**src/rtl/fir_mac_engine.sv**
```systemverilog
// Sequential FIR filter: one tap per cycle through an external combinational multiplier.
// Sample in, TAPS multiply-accumulate cycles, then the result is held until the consumer takes it.
module fir_mac_engine #(
  parameter int OPERAND_SIZE = 8,
  parameter int TAPS         = 8,
  parameter int ACC_WIDTH    = 2 * OPERAND_SIZE + $clog2(TAPS)
) (
  input  logic                      clk,
  input  logic                      rst,
  input  logic                      in_valid,
  output logic                      in_ready,
  input  logic [OPERAND_SIZE-1:0]   in_data,
  input  logic                      coef_we,
  input  logic [$clog2(TAPS)-1:0]   coef_addr,
  input  logic [OPERAND_SIZE-1:0]   coef_data,
  output logic [OPERAND_SIZE-1:0]   mult_md,
  output logic [OPERAND_SIZE-1:0]   mult_mr,
  input  logic [2*OPERAND_SIZE-1:0] mult_product,
  output logic                      out_valid,
  input  logic                      out_ready,
  output logic [ACC_WIDTH-1:0]      out_data,
  output logic                      busy
);

  localparam int IDX_W  = $clog2(TAPS);
  localparam int PROD_W = 2 * OPERAND_SIZE;

  typedef enum logic [1:0] {
    IDLE = 2'd0,
    MAC  = 2'd1,
    DONE = 2'd2
  } state_t;

  state_t                  state_r;
  state_t                  state_s;
  logic [IDX_W-1:0]        idx_r;
  logic [ACC_WIDTH-1:0]    acc_r;
  logic [ACC_WIDTH-1:0]    prod_ext_s;
  logic [ACC_WIDTH-1:0]    acc_sum_s;
  logic [OPERAND_SIZE-1:0] x_r [TAPS];
  logic [OPERAND_SIZE-1:0] c_r [TAPS];
  logic                    accept_s;
  logic                    last_s;
  logic                    coef_wr_s;

  assign in_ready  = (state_r == IDLE);
  assign busy      = (state_r != IDLE);
  assign last_s    = (idx_r == IDX_W'(TAPS - 1));
  assign coef_wr_s = coef_we && (state_r == IDLE);

  // Product is sign-extended so the accumulator sum stays two's complement.
  assign prod_ext_s = {{(ACC_WIDTH - PROD_W){mult_product[PROD_W-1]}}, mult_product};
  assign acc_sum_s  = acc_r + prod_ext_s;

  // Next-state decode and multiplier operand steering.
  always_comb begin
    state_s  = state_r;
    accept_s = 1'b0;
    mult_md  = '0;
    mult_mr  = '0;
    case (state_r)
      IDLE: begin
        if (in_valid) begin
          accept_s = 1'b1;
          state_s  = MAC;
        end else begin
          state_s  = IDLE;
        end
      end
      MAC: begin
        mult_md = x_r[idx_r];
        mult_mr = c_r[idx_r];
        if (last_s) begin
          state_s = DONE;
        end else begin
          state_s = MAC;
        end
      end
      DONE: begin
        if (out_ready) begin
          state_s = IDLE;
        end else begin
          state_s = DONE;
        end
      end
      default: begin
        state_s = IDLE;
      end
    endcase
  end

  // State register.
  always_ff @(posedge clk or posedge rst) begin
    if (rst) begin
      state_r <= IDLE;
    end else begin
      state_r <= state_s;
    end
  end

  // Tap index and accumulator; the index wraps to zero after the last tap.
  always_ff @(posedge clk or posedge rst) begin
    if (rst) begin
      idx_r <= '0;
      acc_r <= '0;
    end else if (accept_s) begin
      idx_r <= '0;
      acc_r <= '0;
    end else if (state_r == MAC) begin
      acc_r <= acc_sum_s;
      if (last_s) begin
        idx_r <= '0;
      end else begin
        idx_r <= idx_r + IDX_W'(1);
      end
    end else begin
      idx_r <= idx_r;
      acc_r <= acc_r;
    end
  end

  // Sample delay line, shifted only when a sample is accepted.
  always_ff @(posedge clk or posedge rst) begin
    if (rst) begin
      for (int k = 0; k < TAPS; k++) begin
        x_r[k] <= '0;
      end
    end else if (accept_s) begin
      for (int k = TAPS - 1; k > 0; k--) begin
        x_r[k] <= x_r[k-1];
      end
      x_r[0] <= in_data;
    end else begin
      for (int k = 0; k < TAPS; k++) begin
        x_r[k] <= x_r[k];
      end
    end
  end

  // Coefficient file; writes are only honoured while idle.
  always_ff @(posedge clk or posedge rst) begin
    if (rst) begin
      for (int k = 0; k < TAPS; k++) begin
        c_r[k] <= '0;
      end
    end else if (coef_wr_s) begin
      c_r[coef_addr] <= coef_data;
    end else begin
      for (int k = 0; k < TAPS; k++) begin
        c_r[k] <= c_r[k];
      end
    end
  end

  // Result register; held stable for the whole DONE state.
  always_ff @(posedge clk or posedge rst) begin
    if (rst) begin
      out_valid <= 1'b0;
      out_data  <= '0;
    end else if ((state_r == MAC) && last_s) begin
      out_valid <= 1'b1;
      out_data  <= acc_sum_s;
    end else if ((state_r == DONE) && out_ready) begin
      out_valid <= 1'b0;
      out_data  <= out_data;
    end else begin
      out_valid <= out_valid;
      out_data  <= out_data;
    end
  end

endmodule

```
**config.mk**
```make
export PLATFORM = ihp-sg13g2
export DESIGN_NAME = fir_mac_engine
export DESIGN_NICKNAME = d
export VERILOG_FILES = /design/src/rtl/fir_mac_engine.sv
export SDC_FILE = /design/constraint.sdc
export NUM_CORES = 1
export LEC_CHECK = 0
export BUFFER_PORTS_ARGS = -buffer_cell sg13g2_buf_2
export CAP_MARGIN = 20
export CORE_MARGIN = 24
export CORE_UTILIZATION = 50
export DETAILED_ROUTE_END_ITERATION = 6
export PLACE_DENSITY = 0.71
export SLEW_MARGIN = 20
export SYNTH_ARGS = -nofsm -noshare
export SYNTH_HDL_FRONTEND = slang
export SYNTH_SLANG_ARGS = --single-unit
```
**constraint.sdc**
```tcl
create_clock -name clk -period 3.55 [get_ports clk]
set_input_delay 0 -clock clk [delete_from_list [all_inputs] [get_ports clk]]
set_output_delay 0 -clock clk [all_outputs]
set_load 0.05 [all_outputs]
```
**ihp-sg13g2_excerpts/config.mk**
```make
# Some lines of ihp-sg13g2/config.mk
# The design's config.mk overrides what is set with ?=.
export DONT_USE_CELLS += \
sg13g2_lgcp_1 \
sg13g2_sighold \
sg13g2_slgcp_1 \
sg13g2_dfrbp_2
export IO_PLACER_V ?= Metal2
export IO_PLACER_H ?= Metal3
export MIN_ROUTING_LAYER    ?= Metal2
export MAX_ROUTING_LAYER    ?= Metal5
```
**ihp-sg13g2_excerpts/tech.lef**
```lef
# Some lines of ihp-sg13g2/lef/sg13g2_tech.lef
LAYER Metal2
  TYPE ROUTING ;
  DIRECTION VERTICAL ;
  PITCH 0.48 ;
  WIDTH 0.20 ;
END Metal2
LAYER Metal3
  TYPE ROUTING ;
  DIRECTION HORIZONTAL ;
  PITCH 0.42 ;
  WIDTH 0.20 ;
END Metal3
LAYER Metal4
  TYPE ROUTING ;
  DIRECTION VERTICAL ;
  PITCH 0.48 ;
  WIDTH 0.20 ;
END Metal4
LAYER Metal5
  TYPE ROUTING ;
  DIRECTION HORIZONTAL ;
  PITCH 0.42 ;
  WIDTH 0.20 ;
END Metal5
# Some lines of ihp-sg13g2/lef/sg13g2_stdcell.lef
SITE CoreSite
  CLASS CORE ;
  SIZE 0.48 BY 3.78 ;
END CoreSite
```
**ihp-sg13g2_excerpts/setRC.tcl**
```tcl
# Some lines of ihp-sg13g2/setRC.tcl
# Resistance in kohm and capacitance in pF, per um of wire. Final timing uses extracted values instead.
set_layer_rc -layer Metal2 -resistance 2.53519E-03 -capacitance 1.69121E-04
set_layer_rc -layer Metal3 -resistance 1.54329E-03 -capacitance 1.82832E-04
set_layer_rc -layer Metal4 -resistance 6.31424E-04 -capacitance 1.66454E-04
set_layer_rc -layer Metal5 -resistance 6.84051E-04 -capacitance 8.57431E-05
set_wire_rc -signal -resistance 2.07259E-03 -capacitance 1.73072E-04
set_wire_rc -clock -resistance 2.48603E-03 -capacitance 1.44812E-04
```
**ihp-sg13g2_excerpts/cells.lib**
```liberty
/* Excerpt of the cell library that the flow read, with its values unchanged. It holds, for a
   selection of cell families, the type with the most total area after synthesis. It also covers
   part of the worst setup path after layout. Delay tables are given for some arcs of that path, cut
   to the rows and columns near its slews and loads. Where several tables fit an arc's edges, the
   slowest sets its delay; tables that set no delay on this path are left out. The other tables are
   samples, cut to their first index points. Everything else is left out. */
/* ihp-sg13g2/lib/sg13g2_stdcell_typ_1p20V_25C.lib */
library (sg13g2_stdcell_typ_1p20V_25C) {
  delay_model : table_lookup;
  capacitive_load_unit (1,pf);
  leakage_power_unit : "1pW";
  time_unit : "1ns";
  voltage_unit : "1V";
  nom_temperature : 25;
  nom_voltage : 1.2;
  operating_conditions (sg13g2_stdcell_typ_1p20V_25C) {
    process : 1;
    temperature : 25;
    voltage : 1.2;
  }
  power_lut_template (POWER_7x7ds1) {
    variable_1 : input_transition_time;
    variable_2 : total_output_net_capacitance;
  }
  lu_table_template (TIMING_DELAY_7x7ds1) {
    variable_1 : input_net_transition;
    variable_2 : total_output_net_capacitance;
  }
  power_lut_template (passive_POWER_7x1ds1) {
    variable_1 : input_transition_time;
  }
  cell (sg13g2_a21oi_1) {
    area : 9.072;
    pin (Y) {
      direction : "output";
      function : "!((A1*A2)+B1)";
      max_capacitance : 0.3;
      timing () {
        related_pin : "A1";
        timing_sense : negative_unate;
        timing_type : combinational;
        cell_rise (TIMING_DELAY_7x7ds1) {
          index_1 ("0.0186, 0.0966");
          index_2 ("0.001, 0.0234");
          values ( \
            "0.0469102, 0.178703", \
            "0.0726478, 0.211162" \
          );
        }
      }
    }
    pin (A1) {
      direction : "input";
      capacitance : 0.00301392;
    }
    pin (A2) {
      direction : "input";
      capacitance : 0.00304949;
    }
    pin (B1) {
      direction : "input";
      capacitance : 0.00287829;
    }
  }
  cell (sg13g2_buf_1) {
    area : 7.2576;
    cell_leakage_power : 110.317;
    pin (X) {
      direction : "output";
      function : "A";
      max_capacitance : 0.3;
      timing () {
        related_pin : "A";
        timing_sense : positive_unate;
        timing_type : combinational;
        cell_rise (TIMING_DELAY_7x7ds1) {
          index_1 ("0.0186, 0.0966, 0.174, 0.3294");
          index_2 ("0.0648, 0.108");
          values ( \
            "0.230819, 0.350969", \
            "0.26469, 0.385024", \
            "0.286279, 0.406452", \
            "0.317797, 0.437829" \
          );
        }
      }
    }
    pin (A) {
      direction : "input";
      capacitance : 0.00226339;
    }
  }
  cell (sg13g2_buf_2) {
    area : 9.072;
    pin (X) {
      direction : "output";
      function : "A";
      max_capacitance : 0.6;
      timing () {
        related_pin : "A";
        timing_sense : positive_unate;
        timing_type : combinational;
        cell_rise (TIMING_DELAY_7x7ds1) {
          index_1 ("0.0186, 0.0966, 0.174");
          index_2 ("0.0468, 0.078");
          values ( \
            "0.126202, 0.169967", \
            "0.164723, 0.20844", \
            "0.190429, 0.234213" \
          );
        }
      }
    }
    pin (A) {
      direction : "input";
      capacitance : 0.00261926;
    }
  }
  cell (sg13g2_dfrbpq_1) {
    area : 48.9888;
    cell_leakage_power : 510.516;
    pin (Q) {
      direction : "output";
      function : "IQ";
      max_capacitance : 0.3;
      timing () {
        related_pin : "CLK";
        timing_sense : non_unate;
        timing_type : rising_edge;
        cell_rise (TIMING_DELAY_7x7ds1) {
          index_1 ("0.0186, 0.0966");
          index_2 ("0.001, 0.0234");
          values ( \
            "0.156312, 0.221556", \
            "0.193883, 0.259702" \
          );
        }
      }
    }
    pin (CLK) {
      direction : "input";
      capacitance : 0.00276968;
      internal_power () {
        rise_power (passive_POWER_7x1ds1) {
          index_1 ("0.0186, 0.0966");
          values ( \
            "0.0110468, 0.0106605" \
          );
        }
      }
    }
    pin (D) {
      direction : "input";
      capacitance : 0.00141962;
    }
    pin (RESET_B) {
      direction : "input";
      capacitance : 0.00508666;
    }
    ff (IQ,IQN) {
      clear : "RESET_B'";
      clocked_on : "CLK";
      next_state : "D";
    }
  }
  cell (sg13g2_mux2_1) {
    area : 18.144;
    cell_leakage_power : 246.339;
    pin (X) {
      direction : "output";
      function : "(!S*A0)+(S*A1)";
      max_capacitance : 0.3;
      internal_power () {
        related_pin : "S";
        rise_power (POWER_7x7ds1) {
          index_1 ("0.0186, 0.0966");
          index_2 ("0.001, 0.0234, 0.039");
          values ( \
            "0.00907677, 0.00945737, 0.00948487", \
            "0.00898543, 0.00934673, 0.00940513" \
          );
        }
      }
    }
    pin (A0) {
      direction : "input";
      capacitance : 0.00278055;
    }
    pin (A1) {
      direction : "input";
      capacitance : 0.00288461;
    }
    pin (S) {
      direction : "input";
      capacitance : 0.00505031;
    }
  }
  cell (sg13g2_mux4_1) {
    area : 38.1024;
    pin (X) {
      direction : "output";
      function : "(A0*(!S0*!S1))+(A1*(S0*!S1))+(A2*(!S0*S1))+(A3*(S0*S1))";
      max_capacitance : 0.3;
      timing () {
        related_pin : "S1";
        timing_sense : positive_unate;
        timing_type : combinational;
        when : "(!A1 * A3 * S0)";
        cell_rise (TIMING_DELAY_7x7ds1) {
          index_1 ("0.174, 0.3294, 0.6408");
          index_2 ("0.001, 0.0234");
          values ( \
            "0.123719, 0.20492", \
            "0.151927, 0.23645", \
            "0.190877, 0.283406" \
          );
        }
      }
    }
    pin (A0) {
      direction : "input";
      capacitance : 0.0027824;
    }
    pin (A1) {
      direction : "input";
      capacitance : 0.00275974;
    }
    pin (A2) {
      direction : "input";
      capacitance : 0.00278105;
    }
    pin (A3) {
      direction : "input";
      capacitance : 0.00284281;
    }
    pin (S0) {
      direction : "input";
      capacitance : 0.00824878;
    }
    pin (S1) {
      direction : "input";
      capacitance : 0.00501805;
    }
  }
  cell (sg13g2_nand2_1) {
    area : 7.2576;
    cell_leakage_power : 81.2456;
    pin (Y) {
      direction : "output";
      function : "!(A*B)";
      max_capacitance : 0.3;
      timing () {
        related_pin : "B";
        timing_sense : negative_unate;
        timing_type : combinational;
        cell_fall (TIMING_DELAY_7x7ds1) {
          index_1 ("0.0186, 0.0966, 0.174");
          index_2 ("0.001, 0.0234");
          values ( \
            "0.0350609, 0.128175", \
            "0.0596944, 0.16506", \
            "0.0739712, 0.196359" \
          );
        }
      }
    }
    pin (A) {
      direction : "input";
      capacitance : 0.00288593;
    }
    pin (B) {
      direction : "input";
      capacitance : 0.00297812;
    }
  }
  cell (sg13g2_o21ai_1) {
    area : 9.072;
    cell_leakage_power : 126.64;
    pin (Y) {
      direction : "output";
      function : "!((A1+A2)*B1)";
      max_capacitance : 0.3;
    }
    pin (A1) {
      direction : "input";
      capacitance : 0.00337155;
    }
    pin (A2) {
      direction : "input";
      capacitance : 0.0033406;
    }
    pin (B1) {
      direction : "input";
      capacitance : 0.00320963;
    }
  }
}
```
# Use of the excerpt's cells after synthesis
# synth_cell_usage
lib_cell,count,total_area_um2
dfrbpq_1,172,8426.1
mux2_1,131,2376.9
mux4_1,32,1219.3
o21ai_1,55,499.0
buf_1,68,493.5
nand2_1,63,457.2
a21oi_1,30,272.2
buf_2,2,18.1
types not in the excerpt (26),211,2235.1
all cells,764,15997.3

# Cell delays on the worst setup path of the routed design
# Loads are pin plus wire capacitance. Wire resistance can move a delay away from a plain table lookup.
# layout_launch
kind,register to output
launch_clk_at_ns,0.3678
# layout_arcs
lib_cell,arc,edges,wire_delay_in_ns,input_transition_ns,fanout,load_pF,cell_delay_ns
dfrbpq_1,CLK->Q,rise->rise,0.0000,0.0257,2,0.0064,0.1754
buf_1,A->X,rise->rise,0.0000,0.0365,8,0.0726,0.2590
buf_1,A->X,rise->rise,0.0010,0.2990,8,0.0679,0.3197
buf_1,A->X,rise->rise,0.0013,0.2806,8,0.0702,0.3224
mux4_1,S1->X,rise->rise,0.0007,0.2895,1,0.0079,0.1706
nand2_1,B->Y,rise->fall,0.0001,0.0607,1,0.0045,0.0638
a21oi_1,A1->Y,fall->rise,0.0000,0.0596,1,0.0088,0.1073
buf_2,A->X,rise->rise,0.0001,0.1143,1,0.0539,0.1800
# layout_path_end
arrival_ns,1.9700
required_ns,3.5500
setup_slack_ns,1.5800

==> flow_metrics.tcl <==
set metrics [dict create \
    drv_slew 0 \
    grt_pass1_wl_mm 45.3 \
    grt_pass1_vias 6494 \
    crit_arrival_ns 1.97 \
    drv_fanout 1 \
    h-tree-depth 5 \
    overflow 0 \
    rsz0062_at_grt "false" \
    routed_wl_mm 28.7 \
    switching_power_mw 2.62 \
    violations "max-fanout violations" \
    layout_min_cycle_time_ns 1.97 \
    hold_path_class "input port to register" \
    syn_to_final_growth_pct 16.8 \
    synthMuxAreaShare_pct 22.6 \
    netlist_top_cells_count "dfrbpq_1 (172), mux2_1 (131), buf_1 (68)" \
    clock-sinks 172 \
    ys_warn_count 1 \
    dieArea_mm2 0.0515 \
    track_usage_pct 7.51 \
    start_util_pct 51.5 \
    clock_power_share_pct 21.3 \
    synthesis.nets 804 \
    globalplace.congestion 0.512 \
    outcome "finished with violations" \
    regArea_mm2 0.00843 \
    sequentialPowerShare_pct 46.3 \
    synth-xor-area-share_pct 3.63 \
    crit_path_frequent_cell "buf_1" \
    endpoint_kind "output port" \
    io_pins 78 \
    fin_tns_setup_ns 0 \
    cpPeakStageDelay_ns 0.32 \
    syn_area_per_cell_um2 20.9 \
    yosysMostFrequentCell "dfrbpq_1" \
    irDropWorstVdd_mv 5.74 \
    die_w_um 227 \
    grt_antenna_before_repair 0 \
    leakagePower_nw 915 \
    synth-compound-area-share_pct 6.98 \
    ys_ff_latch 172 \
    wl_metal3_mm 12.6 \
    num_rows 46 \
    ant_nets 0 \
    vias_per_cell 6.63 \
    synth_top_area_cell "dfrbpq_1" \
    synthDistinctLibCells 34 \
    max_freq_mhz 508 \
    hpwl_mm 21.0 \
    clockBufferDepth 3 \
    synthCells 764 \
    core_mm2 0.0310 \
    layout-drive-gt1-share_pct 14.0 \
    die_h_um 227 \
    drt_first_iter_violations 325 \
    yosysSeqAreaShare_pct 52.7 \
    fillers 1522 \
    wire_per_inst_um 30.9 \
    path_buf_inv 4 \
    cts_made_buffers 49 \
    synth_area_leaders "dfrbpq_1 (53%), mux2_1 (15%), mux4_1 (7.6%)" \
    wl_metal2_mm 15.6 \
    worst_pin_slew_ns 0.709 \
    routed-via-count 6163 \
    pre_cts_slack_ns 1.61 \
    synth.top_cell.area_share_pct 52.7 \
    root_buffer "buf_8" \
    drc 0 \
    worstSetupStartpointType "register" \
    final-hold-violation-count 0 \
    multi_input_area_mm2 0.00687 \
    cp.required_ns 3.55 \
    dr.pass1.iters 4 \
    setup_slack_ns 1.58 \
    slew_headroom_pct 71.7 \
    grt_max_degree 17 \
    cap_violations 0 \
    clock_skew_ns 0.00667 \
    antenna_cells 0 \
    synth_simple_gate_area_share_pct 9.75 \
    worstPathMaxFanout 8 \
    path_class "register to output port" \
    synth_comb_area_leader "multiplexers" \
    cp_cell_sequence "buf_1 > buf_1 > buf_1 > mux4_1 > nand2_1 > a21oi_1 > buf_2" \
    wl_metal4_um 482 \
    cts_tree "built" \
    nets 959 \
    nWellTaps 0 \
    power_density_mw_per_mm2 499 \
    pwr-share-comb_pct 32.4 \
    crit_family "buffers and inverters" \
    yosys_most_used_dff "dfrbpq_1" \
    numPortBuffers 77 \
    cpMaxStageDelayCell "buf_1" \
    final.period_utilization_pct 55.5 \
    synth_area_mm2 0.0160 \
    p_int_mw 6.69 \
    clk-insertion-delay-late_ns 0.37 \
    switching_share_pct 28.1 \
    clkTransAtPathRegs_ns 0.03 \
    setup_viol 0 \
]
## final timing paths
check | from | to | slack (ns) | cells past startpoint
setup / recovery | idx_r[2]$_DFFE_PP0P_ | mult_mr[4] | 1.58 | 7
hold / removal | mult_product[13] | out_data[13]$_DFFE_PP0P_ | 0.02 | 4
setup reg to reg | acc_r[0]$_DFFE_PP0P_ | acc_r[18]$_DFFE_PP0P_ | 1.58 | 9
hold reg to reg | out_data[11]$_DFFE_PP0P_ | out_data[11]$_DFFE_PP0P_ | 0.28 | 2
max in group asynchronous | rst | out_data[0]$_DFFE_PP0P_ | 2.21 | 7
min in group asynchronous | rst | c_r[10]$_DFFE_PP0P_ | 0.32 | 3
## area by class of cell
type                    instances  area share (%)
clock buffers                  49            8.05
clock inverters                12           0.350
repair buffers                178            9.12
multi-input cells             498            36.8
flip-flops and latches        172            45.1
inverters                      20           0.583
## state kept, by name, indices dropped and copies added (netlist names)
| name | cells |
|---|---|
| x_r | 64 |
| state_r | 2 |
| acc_r | 19 |
| out_data | 19 |
| c_r | 64 |
| out_valid | 1 |
| idx_r | 3 |
## cells by family (layout without fill, tap and decap cells)
logic type | Yosys count | in the layout
AO/OA/AOI/OAI | 112 | 112
buffers and inverters | 94 | 259
AND/OR/NAND/NOR | 182 | 182
flip-flops | 172 | 172
multiplexers | 164 | 164
XOR/XNOR | 40 | 40
## worst register-to-register path, stage by stage (launching register included)
cell and delay (ns):
dfrbpq_1 0.22, a21oi_2 0.11, a221oi_1 0.13, a221oi_1 0.42
o21ai_1 0.21, a221oi_1 0.18, or2_1 0.14, mux2_2 0.20
o21ai_1 0.11, mux2_1 0.12
## stage by stage
| step | cell area, µm² | cells | util, % | hold WS (ns) | power, mW |
|---|---|---|---|---|---|
| 2_1_floorplan | 16000 | 764 | - | 0.0810 | 6.63 |
| 3_3_place_gp | 16600 | 838 | 53.5 | 0.157 | 7.23 |
| 3_5_place_dp | 16600 | 838 | 53.5 | 0.170 | 7.34 |
| 4_1_cts | 18700 | 929 | 60.2 | 0.000697 | 9.36 |
| 5_1_grt | 18700 | 929 | 60.2 | 0.0143 | 9.75 |
| 6_report | 18700 | 929 | 60.2 | 0.0228 | 9.31 |
## routing by layer
layer   share of wire, %  track usage, %
Metal2                54            19.1
Metal3                44            11.7
Metal4               1.7          0.0170
Metal5             0.014               0
## power by group through the flow
stage | combinational [mW] | sequential, mW | clock (mW)
after global routing | 3.26 | 4.39 | 2.10
after CTS | 3.05 | 4.32 | 2.00
after global placement | 2.94 | 4.28 | 0
final | 3.02 | 4.31 | 1.98
after floorplan | 2.29 | 4.34 | 0
after detailed placement | 3.01 | 4.33 | 0
## timing repair
action / 4_1_cts / 5_1_grt
endpoints found under the hold margin: 96 / 0
setup buffers: 0 / 0
setup endpoints to repair: 0 / 0
hold buffers: 30 / 0
gates resized for setup: 0 / 0
## cells in the final DEF (no fill, tap or decap), types with 3 or more instances in the layout
| cell | instances |
|---|---|
| mux2_1 | 131 |
| nand2_1 | 63 |
| nor2b_1 | 5 |
| dfrbpq_1 | 172 |
| nor3_1 | 10 |
| nor2_1 | 28 |
| xnor2_1 | 25 |
| xor2_1 | 15 |
| a22oi_1 | 7 |
| o21ai_1 | 55 |
| buf_16 | 16 |
| a21oi_1 | 30 |
| mux4_1 | 32 |
| a21o_1 | 11 |
| buf_1 | 71 |
| a221oi_1 | 8 |
| buf_2 | 77 |
| buf_8 | 33 |
| and4_1 | 3 |
| nand4_1 | 3 |
| dlygate4sd3_1 | 30 |
| or2_1 | 5 |
| nand3_1 | 17 |
| inv_1 | 32 |
| and3_1 | 4 |
| nand2b_1 | 23 |
| and2_1 | 11 |
Note: power is estimated with default switching activity, not from simulation.
